### config.mk
export PLATFORM = asap7
export DESIGN_NAME = uart_rx
export DESIGN_NICKNAME = d
export VERILOG_FILES = /design/src/rtl/uart_pkg.sv /design/src/rtl/sync_2ff.sv /design/src/rtl/uart_rx.sv
export SDC_FILE = /design/constraint.sdc
export NUM_CORES = 1
export LEC_CHECK = 0
export ABC_AREA = 1
export CAP_MARGIN = 25
export CELL_PAD_IN_SITES_DETAIL_PLACEMENT = 1
export CELL_PAD_IN_SITES_GLOBAL_PLACEMENT = 2
export CORE_ASPECT_RATIO = 0.75
export CORE_MARGIN = 1
export CORE_UTILIZATION = 40
export CORNER = BC
export DETAILED_ROUTE_END_ITERATION = 12
export DONT_BUFFER_PORTS = 1
export GPL_TIMING_DRIVEN = 0
export HOLD_SLACK_MARGIN = 8.0
export PLACE_DENSITY_LB_ADDON = 0.1
export SLEW_MARGIN = 10
export SYNTH_ARGS = -nofsm -noshare
export SYNTH_HDL_FRONTEND = slang
export SYNTH_SLANG_ARGS = --single-unit
### constraint.sdc
# times in ps, capacitances in fF
create_clock -name clk -period 220 [get_ports clk]
set_clock_uncertainty 5 [all_clocks]
set_input_delay 0 -clock clk [delete_from_list [all_inputs] [get_ports clk]]
set_output_delay 0 -clock clk [all_outputs]
set_load 5 [all_outputs]
### src/rtl/uart_pkg.sv
// Types and defaults shared by the UART transmitter and receiver.
// The state encoding is common to both ends of the link.
package uart_pkg;

  typedef enum logic [1:0] {
    IDLE  = 2'd0,
    START = 2'd1,
    DATA  = 2'd2,
    STOP  = 2'd3
  } uart_state_e;

  localparam int CLK_PER_BIT_DEF = 16;
  localparam int DATA_BITS_DEF   = 8;

  // Clocks from the first start-bit edge seen by the synchronizer to the stop-bit decision.
  function automatic int frame_latency(input int clk_per_bit, input int data_bits);
    return 2 + clk_per_bit / 2 + (data_bits + 1) * clk_per_bit;
  endfunction

endpackage

### src/rtl/sync_2ff.sv
// Two-flop synchronizer for a single asynchronous bit.
// RESET_VAL sets the level both flops hold while reset is asserted.
module sync_2ff #(
  parameter logic RESET_VAL = 1'b0
) (
  input  logic clk,
  input  logic rst,
  input  logic d,
  output logic q
);

  logic meta;

  always_ff @(posedge clk or posedge rst) begin
    if (rst) begin
      meta <= RESET_VAL;
      q    <= RESET_VAL;
    end else begin
      meta <= d;
      q    <= meta;
    end
  end

endmodule

### src/rtl/uart_rx.sv
// UART receiver: oversampled start/data/stop recovery, LSB first,
// one-cycle valid or frame_err pulse per received frame.
module uart_rx
  import uart_pkg::*;
#(
  parameter int CLK_PER_BIT = CLK_PER_BIT_DEF,
  parameter int DATA_BITS   = DATA_BITS_DEF
) (
  input  logic                 clk,
  input  logic                 rst,
  input  logic                 rx,
  output logic [DATA_BITS-1:0] data_out,
  output logic                 valid,
  output logic                 frame_err,
  output logic                 busy
);

  localparam int CNT_W = $clog2(CLK_PER_BIT);
  localparam int BIT_W = $clog2(DATA_BITS + 1);

  localparam logic [CNT_W-1:0] HALF_LAST = CNT_W'(CLK_PER_BIT / 2 - 1);
  localparam logic [CNT_W-1:0] BIT_LAST  = CNT_W'(CLK_PER_BIT - 1);
  localparam logic [BIT_W-1:0] LAST_BIT  = BIT_W'(DATA_BITS - 1);

  logic rx_s;

  uart_state_e          state_q, state_d;
  logic [CNT_W-1:0]     clk_count_q, clk_count_d;
  logic [BIT_W-1:0]     bit_index_q, bit_index_d;
  logic [DATA_BITS-1:0] shift_q, shift_d;
  logic [DATA_BITS-1:0] data_q, data_d;
  logic                 valid_q, valid_d;
  logic                 ferr_q, ferr_d;

  // Idle line is high, so the synchronizer resets to 1 to avoid a phantom start bit.
  sync_2ff #(
    .RESET_VAL(1'b1)
  ) u_sync (
    .clk (clk),
    .rst (rst),
    .d   (rx),
    .q   (rx_s)
  );

  always_ff @(posedge clk or posedge rst) begin
    if (rst) begin
      state_q     <= IDLE;
      clk_count_q <= '0;
      bit_index_q <= '0;
      shift_q     <= '0;
      data_q      <= '0;
      valid_q     <= 1'b0;
      ferr_q      <= 1'b0;
    end else begin
      state_q     <= state_d;
      clk_count_q <= clk_count_d;
      bit_index_q <= bit_index_d;
      shift_q     <= shift_d;
      data_q      <= data_d;
      valid_q     <= valid_d;
      ferr_q      <= ferr_d;
    end
  end

  always_comb begin
    state_d     = state_q;
    clk_count_d = clk_count_q;
    bit_index_d = bit_index_q;
    shift_d     = shift_q;
    data_d      = data_q;
    valid_d     = 1'b0;
    ferr_d      = 1'b0;

    case (state_q)
      IDLE: begin
        if (!rx_s) begin
          state_d     = START;
          clk_count_d = '0;
        end
      end

      START: begin
        if (clk_count_q == HALF_LAST) begin
          clk_count_d = '0;
          if (!rx_s) begin
            state_d     = DATA;
            bit_index_d = '0;
          end else begin
            state_d = IDLE;
          end
        end else begin
          clk_count_d = clk_count_q + CNT_W'(1);
        end
      end

      DATA: begin
        if (clk_count_q == BIT_LAST) begin
          clk_count_d = '0;
          for (int i = 0; i < DATA_BITS; i++) begin
            if (bit_index_q == BIT_W'(i)) shift_d[i] = rx_s;
          end
          bit_index_d = bit_index_q + BIT_W'(1);
          if (bit_index_q == LAST_BIT) state_d = STOP;
        end else begin
          clk_count_d = clk_count_q + CNT_W'(1);
        end
      end

      STOP: begin
        if (clk_count_q == BIT_LAST) begin
          // Decide at mid stop bit so a back-to-back start bit is not missed.
          clk_count_d = '0;
          bit_index_d = '0;
          state_d     = IDLE;
          if (rx_s) begin
            data_d  = shift_q;
            valid_d = 1'b1;
          end else begin
            ferr_d = 1'b1;
          end
        end else begin
          clk_count_d = clk_count_q + CNT_W'(1);
        end
      end

      default: begin
        state_d     = IDLE;
        clk_count_d = '0;
        bit_index_d = '0;
      end
    endcase
  end

  assign data_out  = data_q;
  assign valid     = valid_q;
  assign frame_err = ferr_q;
  assign busy      = (state_q != IDLE);

endmodule

==> qor.yml, run 1 <==
status:
  status: "finished, final reports clean"
placement:
  io_buffer_count: 0
  gp_congestion: 0.538
  placed_cells: 266
  dp_hpwl_um: 340
global_routing:
  grt_pass1_wl_um: 758
  grt_max_degree: 16
  track_usage_pct: 6.07
  grt_overflow_total: 0
  grt_pass1_vias: 1634
floorplanning:
  die_area_um2: 100
  fp.coreArea_um2: 62.0
  die_y_um: 8.93
  die_w_um: 11.2
  initial_core_util_pct: 41.3
  io_pins: 14
  std_cell_rows: 25
sta:
  setup_viol: 0
  hold_viol: 0
  setup-tns-final_ps: 0
  final_max_slew_viol_count: 0
  finalCritPeriodShare_pct: 89.1
  tightest_slew_ps: 53.6
  rsz0062_at_grt: "no"
  fmax_ghz: 5.10
  max_slew_margin_pct: 83.3
  period_needed_ps: 196
setup_path:
  r2r-end: "data_out[0]$_DFFE_PP0P_"
  r2r-start: "clk_count_q[1]$_DFFE_PP0P_"
  critPathArrivalTime_ps: 216
  critPathMaxFanout: 10
  reg2regPathDepth: 8
  critical_path_required_ps: 240
  cp-endpoint: "data_out[0]$_DFFE_PP0P_"
  crit_start: "clk_count_q[1]$_DFFE_PP0P_"
  worstSetupPathType: "reg -> reg"
  crit_path_end_kind: "register"
  start_kind: "register"
  reg2reg_slack_ps: 24
power:
  ir_worst_vdd_v: 0.00420
  pwr-share-clk_pct: 24.1
  p_seq_share_pct: 30.8
  p_leak_uw: 0.0140
  switching_share_pct: 44.9
  p_per_area_nw_per_um2: 22300
  power.internal_uw: 370
  combPwrFrac_pct: 45.1
  power.switching_uw: 302
synth:
  synthSimpleGateAreaFrac_pct: 28.8
  synth_comb_area_leader: "simple AND/OR/NAND/NOR gates"
  ys_seq_elements: 30
  synth.area.top_cells: "DFFASRHQNx1 44%, NAND2x1 11%, OAI21x1 7.7%"
  syn_inst: 187
  synth.avg_cell_area_um2: 0.137
  synth.yosys.seq_area_share_pct: 44.4
  synthAdderAreaFrac_pct: 0
  ys_warn_count: 1
  yosysTopAreaCell: "DFFASRHQNx1"
  synth_compound_area_share_pct: 15.4
  yosys.area.top_type_share_pct: 44.4
  synth-xor-area-share_pct: 0.626
  synthesis.area_um2: 25.6
  synth_cell_type_count: 25
route:
  wl_per_cell_um: 1.56
  routed-wl-m4_um: 25
  wl_m3_um: 226
  top_layer: "M5"
  drc: 0
  firstDrtPassIters: 2
  viasPerCell: 5.50
  drt-m2-wl_um: 186
  drtIter0Drc: 35
  ant_nets: 0
  wirelength_um: 448
  vias: 1583
finish:
  area.growth.synth_to_final_pct: 18.0
  stdcell_count: 288
  fillCellCount: 425
  drive_gt1_share_pct: 18.9
  diodes: 0
  layout.nets: 240
min_path:
  hp-class: "in -> reg"
cts:
  cts.sinks: 30
  cts_root_buffer: "BUFx2"
  cts_buffer_depth: 2
  cts_buffers: 5
  cts_tree: "built"
  htreeDepth: 2
  path_clk_slew_ps: 23
  worstSkewPairLatency_ps: 38
  post_cts.repair.setup_buffers: 0
flow_run:
  drv_cap: 0
## critical path: stages (launching register included)
cell and delay (ps):
DFFASRHQNx1 58, NOR2x2 18, NAND2x2 14, NOR2x2 14
AND3x1 22, BUFx6f 17, BUFx12f 17, NAND2x2 7
OAI21x1 5
## Yosys cell counts
cell type	number
INVx1	37
NAND2x1	32
DFFASRHQNx1	30
OAI21x1	17
AO21x1	12
NOR2x1	12
AND3x1	6
AOI21x1	5
NAND2x2	5
NAND3x1	5
NOR2x2	4
AND2x2	2
BUFx4f	2
BUFx6f	2
INVx3	2
NOR3x1	2
OA21x2	2
OR3x1	2
OR4x1	2
AO22x1	1
BUFx12f	1
INVx2	1
INVx5	1
TIEHIx1	1
XOR2x2	1
## what timing repair did
action                                 4_1_cts  5_1_grt
hold buffers                                14        0
gates resized for setup                      0        0
endpoints found under the hold margin       29        0
## cell families after synthesis
group           Yosys count
simple gates             72
xor+xnor                  1
buf+inv                  46
other cells               1
compound gates           37
flops                    30
## power groups by stage
stage                     Clock, µW  Combinational (µW)  Sequential [µW]
after CTS                       163                 305              207
after detailed placement          0                 299              212
after floorplan                   0                 276              209
after global placement            0                 295              211
after global routing            170                 320              209
final                           162                 303              207
## cells in the final DEF, fill, tap and decap left out, types with 2 or more instances in the layout
| master | instances |
|---|---|
| TIEHIx1 | 30 |
| OA21x2 | 2 |
| NAND2x2 | 5 |
| NAND3x1 | 5 |
| BUFx4f | 2 |
| OR3x1 | 2 |
| AOI21x1 | 5 |
| BUFx2 | 19 |
| AO21x1 | 12 |
| DFFASRHQNx1 | 30 |
| AND2x2 | 2 |
| OAI21x1 | 17 |
| AND3x1 | 6 |
| NOR2x1 | 12 |
| OR4x1 | 2 |
| NOR3x1 | 2 |
| NAND2x1 | 32 |
| BUFx6f | 2 |
| INVx1 | 37 |
| NOR2x2 | 4 |
| INVx3 | 2 |
## registers in the layout, summed over array words and instances, names as in the netlist
signal,count
bit_index_q,4
clk_count_q,4
data_out,8
frame_err,1
shift_q,8
state_q,2
u_sync.meta,1
u_sync.q,1
valid,1
## how the worst min path moves through the flow
stage          startpoint                     to  slack, ps  depth (start not counted)
3_5_place_dp           rx  u_sync.meta$_DFF_PP1_        -15                          0
5_1_grt                rx  u_sync.meta$_DFF_PP1_         15                          6
4_1_cts                rx  u_sync.meta$_DFF_PP1_         12                          6
6_report               rx  u_sync.meta$_DFF_PP1_         16                          6
2_1_floorplan          rx  u_sync.meta$_DFF_PP1_        -15                          0
3_3_place_gp           rx  u_sync.meta$_DFF_PP1_        -15                          0
## layout make-up
class | instances | area [µm²] | area share (%)
Buffer | 5 | 0.787 | 2.61
Clock buffer | 7 | 0.773 | 2.56
Clock inverter | 1 | 0.0875 | 0.290
Inverter | 41 | 1.92 | 6.37
Multi-Input combinational cell | 110 | 11.5 | 38.0
Sequential cell | 30 | 11.4 | 37.6
Tap cell | 50 | 1.46 | 4.83
Tie cell | 30 | 1.31 | 4.34
Timing Repair Buffer | 14 | 1.02 | 3.38
## through the flow
stage	util (%)	hold WS [ps]	instance area, µm²	setup WS (ps)	total power [µW]
floorplan	-	-15.0	26.9	40.5	485
global placement	45.7	-14.9	28.3	31.4	505
detailed placement	45.7	-14.9	28.3	28.1	511
CTS	48.8	12.4	30.2	24.4	676
global route	48.8	14.6	30.2	16.9	699
finish	48.8	16.3	30.2	23.9	673
## per-layer routing
layer | GRT usage [%] | vias to the layer above
M5 | 1.76 | 0
M2 | 13.4 | 883
M6 | 0 | 0
M4 | 1.79 | 13
M1 | - | 640
M3 | 12.5 | 47
M7 | 0 | -
(Power assumes the default switching activity.)
==> run 2, diff against run 1 <==
- CTS_BUF_LIST: default -> BUFx4_ASAP7_75t_R BUFx8_ASAP7_75t_R
==> qor.yml, run 2 (same netlist as run 1, synthesis figures left out) <==
sta:
  period_needed_ps: 194
  setup-tns-final_ps: 0
  tightest_slew_ps: 86.2
  hold_viol: 0
  rsz0062_at_grt: "no"
  max_slew_margin_pct: 73.0
  finalCritPeriodShare_pct: 88.0
  setup_viol: 0
  final_max_slew_viol_count: 0
  fmax_ghz: 5.16
setup_path:
  critPathArrivalTime_ps: 216
  cp_slowest_cell: "DFFASRHQNx1"
  worstSetupPathType: "reg -> reg"
  max_stage_delay_ps: 57
  start_kind: "register"
  critPathMaxFanout: 10
  crit_path_cell_trace: "NOR2x2, NAND2x2, NOR2x2, AND3x1, BUFx6f, BUFx12f, NAND2x2, OAI21x1"
  critical_path_required_ps: 242
  cp.buffers_inverters: 2
  cpLargestDelayFamily: "simple AND/OR/NAND/NOR gates"
  crit_path_end_kind: "register"
power:
  ir_worst_vdd_v: 0.00421
  p_per_area_nw_per_um2: 22200
  total_power_uw: 667
  p_leak_uw: 0.0140
route:
  drtIter0Drc: 41
  drc: 0
  wirelength_um: 451
  firstDrtPassIters: 3
  vias: 1578
  drt-m2-wl_um: 182
  routed-wl-m4_um: 31
  viasPerCell: 5.50
  ant_nets: 0
  wl_m3_um: 227
  wl_per_cell_um: 1.57
finish:
  drive_gt1_share_pct: 18.6
  fin_util_pct: 48.6
  mostFrequentLayoutCells: "37 x INVx1, 32 x NAND2x1, 30 x DFFASRHQNx1, 30 x TIEHIx1, 17 x OAI21x1"
  layout.nets: 239
  final_common_cell: "INVx1"
  fillCellCount: 421
  area.growth.synth_to_final_pct: 17.6
  diodes: 0
flow_run:
  drv_cap: 0
floorplanning:
  initial_core_util_pct: 41.3
  io_pins: 14
  std_cell_rows: 25
  die_area_um2: 100
  fp.coreArea_um2: 62.0
  die_y_um: 8.93
  die_w_um: 11.2
cts:
  cts.sinks: 30
  worstSkewPairLatency_ps: 40
  cts_tree: "built"
  post_cts.repair.setup_buffers: 0
  cts_root_buffer: "BUFx4"
  path_clk_slew_ps: 15
  cts_buffers: 5
  htreeDepth: 2
  cts_buffer_depth: 2
placement:
  dp_hpwl_um: 340
  io_buffer_count: 0
  gp_congestion: 0.538
global_routing:
  grt_pass1_vias: 1630
  grt_max_degree: 26
  grt_overflow_total: 0
  track_usage_pct: 6.17
  grt_pass1_wl_um: 769
status:
  status: "finished, final reports clean"
min_path:
  hp-class: "in -> reg"
## run 2: cell types whose count changed in the layout (fill, tap and decap cells not counted)
cell / previous run / this run
BUFx12: 1 / 0
INVx2: 1 / 2
BUFx2: 19 / 13
BUFx4: 0 / 5
## run 2: worst paths after layout
check,cells after the start,endpoint,slack [ps],start
worst max-delay path,8,data_out[0]$_DFFE_PP0P_,26,clk_count_q[0]$_DFFE_PP0P_
worst min-delay path,6,u_sync.meta$_DFF_PP1_,14,rx
worst max register to register,8,data_out[0]$_DFFE_PP0P_,26,clk_count_q[0]$_DFFE_PP0P_
worst min register to register,1,u_sync.q$_DFF_PP1_,27,u_sync.meta$_DFF_PP1_
max in group asynchronous,7,data_out[5]$_DFFE_PP0P_,154,rst
min in group asynchronous,7,data_out[1]$_DFFE_PP0P_,18,rst
## run 2: timing repair
action	CTS	global route
hold buffers	13	0
resized for setup	0	0
endpoints found under the hold margin	29	0
## run 2: power by group
part / internal [µW] / switching [µW] / total (µW)
logic: 112 / 192 / 303
registers: 175 / 33.3 / 208
clock network: 78.9 / 77.1 / 156
total: 366 / 302 / 667
## run 2: per-stage QoR
| stage | std cells | hold WS, ps | area (µm²) | worst slack [ps] |
|---|---|---|---|---|
| after floorplan | 216 | -15.0 | 26.9 | 40.5 |
| after global placement | 266 | -14.9 | 28.3 | 31.4 |
| after detailed placement | 266 | -14.9 | 28.3 | 28.1 |
| after CTS | 287 | 11.0 | 30.1 | 25.6 |
| after global routing | 287 | 13.0 | 30.1 | 18.7 |
| final | 287 | 13.9 | 30.1 | 26.4 |
## run 2: per-layer routing
metal	vias up	track usage, %	share of wire, %
M4	12	1.87	6.9
M7	-	0	0
M1	638	-	-
M6	0	0	0
M3	53	12.7	50
M5	0	1.64	2.0
M2	875	13.8	40
## run 2: worst register-to-register path: stages, from the launching register on
cell         delay (ps)
DFFASRHQNx1          57
NOR2x2               17
NAND2x2              15
NOR2x2               15
AND3x1               22
BUFx6f               17
BUFx12f              19
NAND2x2               7
OAI21x1               6
## run 2: cell type report
class	instances	area (µm²)	share of cell area, %
clock buffers	6	0.685	2.28
clock inverters	2	0.146	0.484
inverters	41	1.92	6.39
plain buffers	5	0.787	2.62
flip-flops and latches	30	11.4	37.8
tie cells	30	1.31	4.36
well taps	50	1.46	4.84
repair buffers	13	0.948	3.15
multi-input cells	110	11.5	38.1
==> run 3, diff against run 2 <==
- CORE_UTILIZATION: 40 -> 30
- TNS_END_PERCENT: default -> 5
==> qor.yml, run 3 (same netlist as run 1, synthesis figures left out) <==
route:
  wirelength_um: 465
  wl_per_cell_um: 1.59
  viasPerCell: 5.41
  drtIter0Drc: 21
  firstDrtPassIters: 2
  drc: 0
  ant_nets: 0
  vias: 1581
cts:
  cts.sinks: 30
  htreeDepth: 2
  cts_buffer_depth: 2
  path_clk_slew_ps: 15
  cts_hold_buf: 10
  cts_buffers: 5
  cts_tree: "built"
  cts_resized: 0
  worstSkewPairLatency_ps: 41
  cts_root_buffer: "BUFx4"
  post_cts.repair.setup_buffers: 0
floorplanning:
  fp.coreArea_um2: 83.3
  die_area_um2: 127
  io_pins: 14
  std_cell_rows: 29
  initial_core_util_pct: 30.7
  die_w_um: 12.7
  die_y_um: 10
sta:
  period_needed_ps: 195
  final_max_slew_viol_count: 0
  tightest_slew_ps: 135
  finalWorstSetupSlack_ps: 25.1
  setup-tns-final_ps: 0
  max_slew_margin_pct: 57.8
  hold_viol: 0
  rsz0062_at_grt: "no"
  setup_viol: 0
  finalCritPeriodShare_pct: 88.6
  fmax_ghz: 5.13
finish:
  layout.nets: 236
  diodes: 0
  mostFrequentLayoutCells: "37 x INVx1, 32 x NAND2x1, 30 x DFFASRHQNx1, 30 x TIEHIx1, 17 x OAI21x1"
  final_common_cell: "INVx1"
  stdcell_count: 292
  drive_gt1_share_pct: 17.5
  area.growth.synth_to_final_pct: 17.7
placement:
  gp_congestion: 0.509
  place_ws_ps: 28.2
  dp_hpwl_um: 350
  placed_cells: 274
  io_buffer_count: 0
global_routing:
  grt_pass1_vias: 1615
  grt_overflow_total: 0
  track_usage_pct: 4.80
  grt_pass1_wl_um: 754
  grt_max_degree: 21
setup_path:
  crit_path_end_kind: "register"
  critPathMaxFanout: 10
  worstSetupPathType: "reg -> reg"
  critPathArrivalTime_ps: 217
  start_kind: "register"
  critical_path_required_ps: 242
power:
  p_per_area_nw_per_um2: 22200
  p_leak_uw: 0.0138
  ir_worst_vdd_v: 0.00577
min_path:
  hp-class: "in -> async"
status:
  status: "finished, final reports clean"
flow_run:
  drv_cap: 0
-- run 3: changes by cell type in the layout (fill, tap and decap cells not counted), sizes merged --
| cell | delta |
|---|---|
| BUF | -3 |
-- run 3: final cells by class --
class / count / area, µm²
Clock inverter: 2 / 0.146
Buffer: 5 / 0.787
Tie cell: 30 / 1.31
Timing Repair Buffer: 10 / 0.729
Inverter: 41 / 1.92
Tap cell: 58 / 1.69
Clock buffer: 6 / 0.685
Sequential cell: 30 / 11.4
Fill cell: 500 / 53.2
Multi-Input combinational cell: 110 / 11.5
-- run 3: through the flow --
step           total power (µW)  hold WS [ps]  utilization (%)  area [µm²]
4_1_cts                     675          9.63             36.2        30.1
3_5_place_dp                513         -14.9             34.3        28.6
6_report                    668          11.9             36.2        30.1
5_1_grt                     696          11.4             36.2        30.1
2_1_floorplan               485         -15.0                -        26.9
3_3_place_gp                509         -14.9             34.3        28.6
-- run 3: layer usage --
| metal | wire length [µm] | global-route usage, % | share of wire (%) | vias to the layer above |
|---|---|---|---|---|
| M3 | 222 | 9.55 | 48 | 27 |
| M6 | 0 | 0 | 0 | 0 |
| M4 | 19 | 1.78 | 4.1 | 10 |
| M1 | - | - | - | 632 |
| M7 | 0 | 0 | 0 | - |
| M5 | 9 | 1.36 | 1.9 | 0 |
| M2 | 214 | 10.6 | 46 | 912 |
-- run 3: final timing paths --
check,startpoint,to,slack [ps],depth (start not counted)
min in group clk,rx,u_sync.meta$_DFF_PP1_,13,6
worst min-delay path,rst,shift_q[2]$_DFFE_PP0P_,12,4
worst max-delay path,clk_count_q[0]$_DFFE_PP0P_,data_out[0]$_DFFE_PP0P_,25,8
max in group asynchronous,rst,state_q[1]$_DFFE_PP0P_,135,5
worst min register to register,u_sync.meta$_DFF_PP1_,u_sync.q$_DFF_PP1_,28,1
worst max register to register,clk_count_q[0]$_DFFE_PP0P_,data_out[0]$_DFFE_PP0P_,25,8
-- run 3: worst max-delay path, cell delays in order (launching register included) --
cell and delay [ps]:
DFFASRHQNx1 57, NOR2x2 17, NAND2x2 14, NOR2x2 14, AND3x1 22, BUFx6f 17
BUFx12f 17, NAND2x2 7, OAI21x1 5
-- run 3: power by group --
part | total [µW] | internal (µW) | switching (µW)
clock | 156 | 78.9 | 77.2
sequential | 207 | 175 | 32.6
combinational | 305 | 111 | 194
total | 668 | 365 | 304
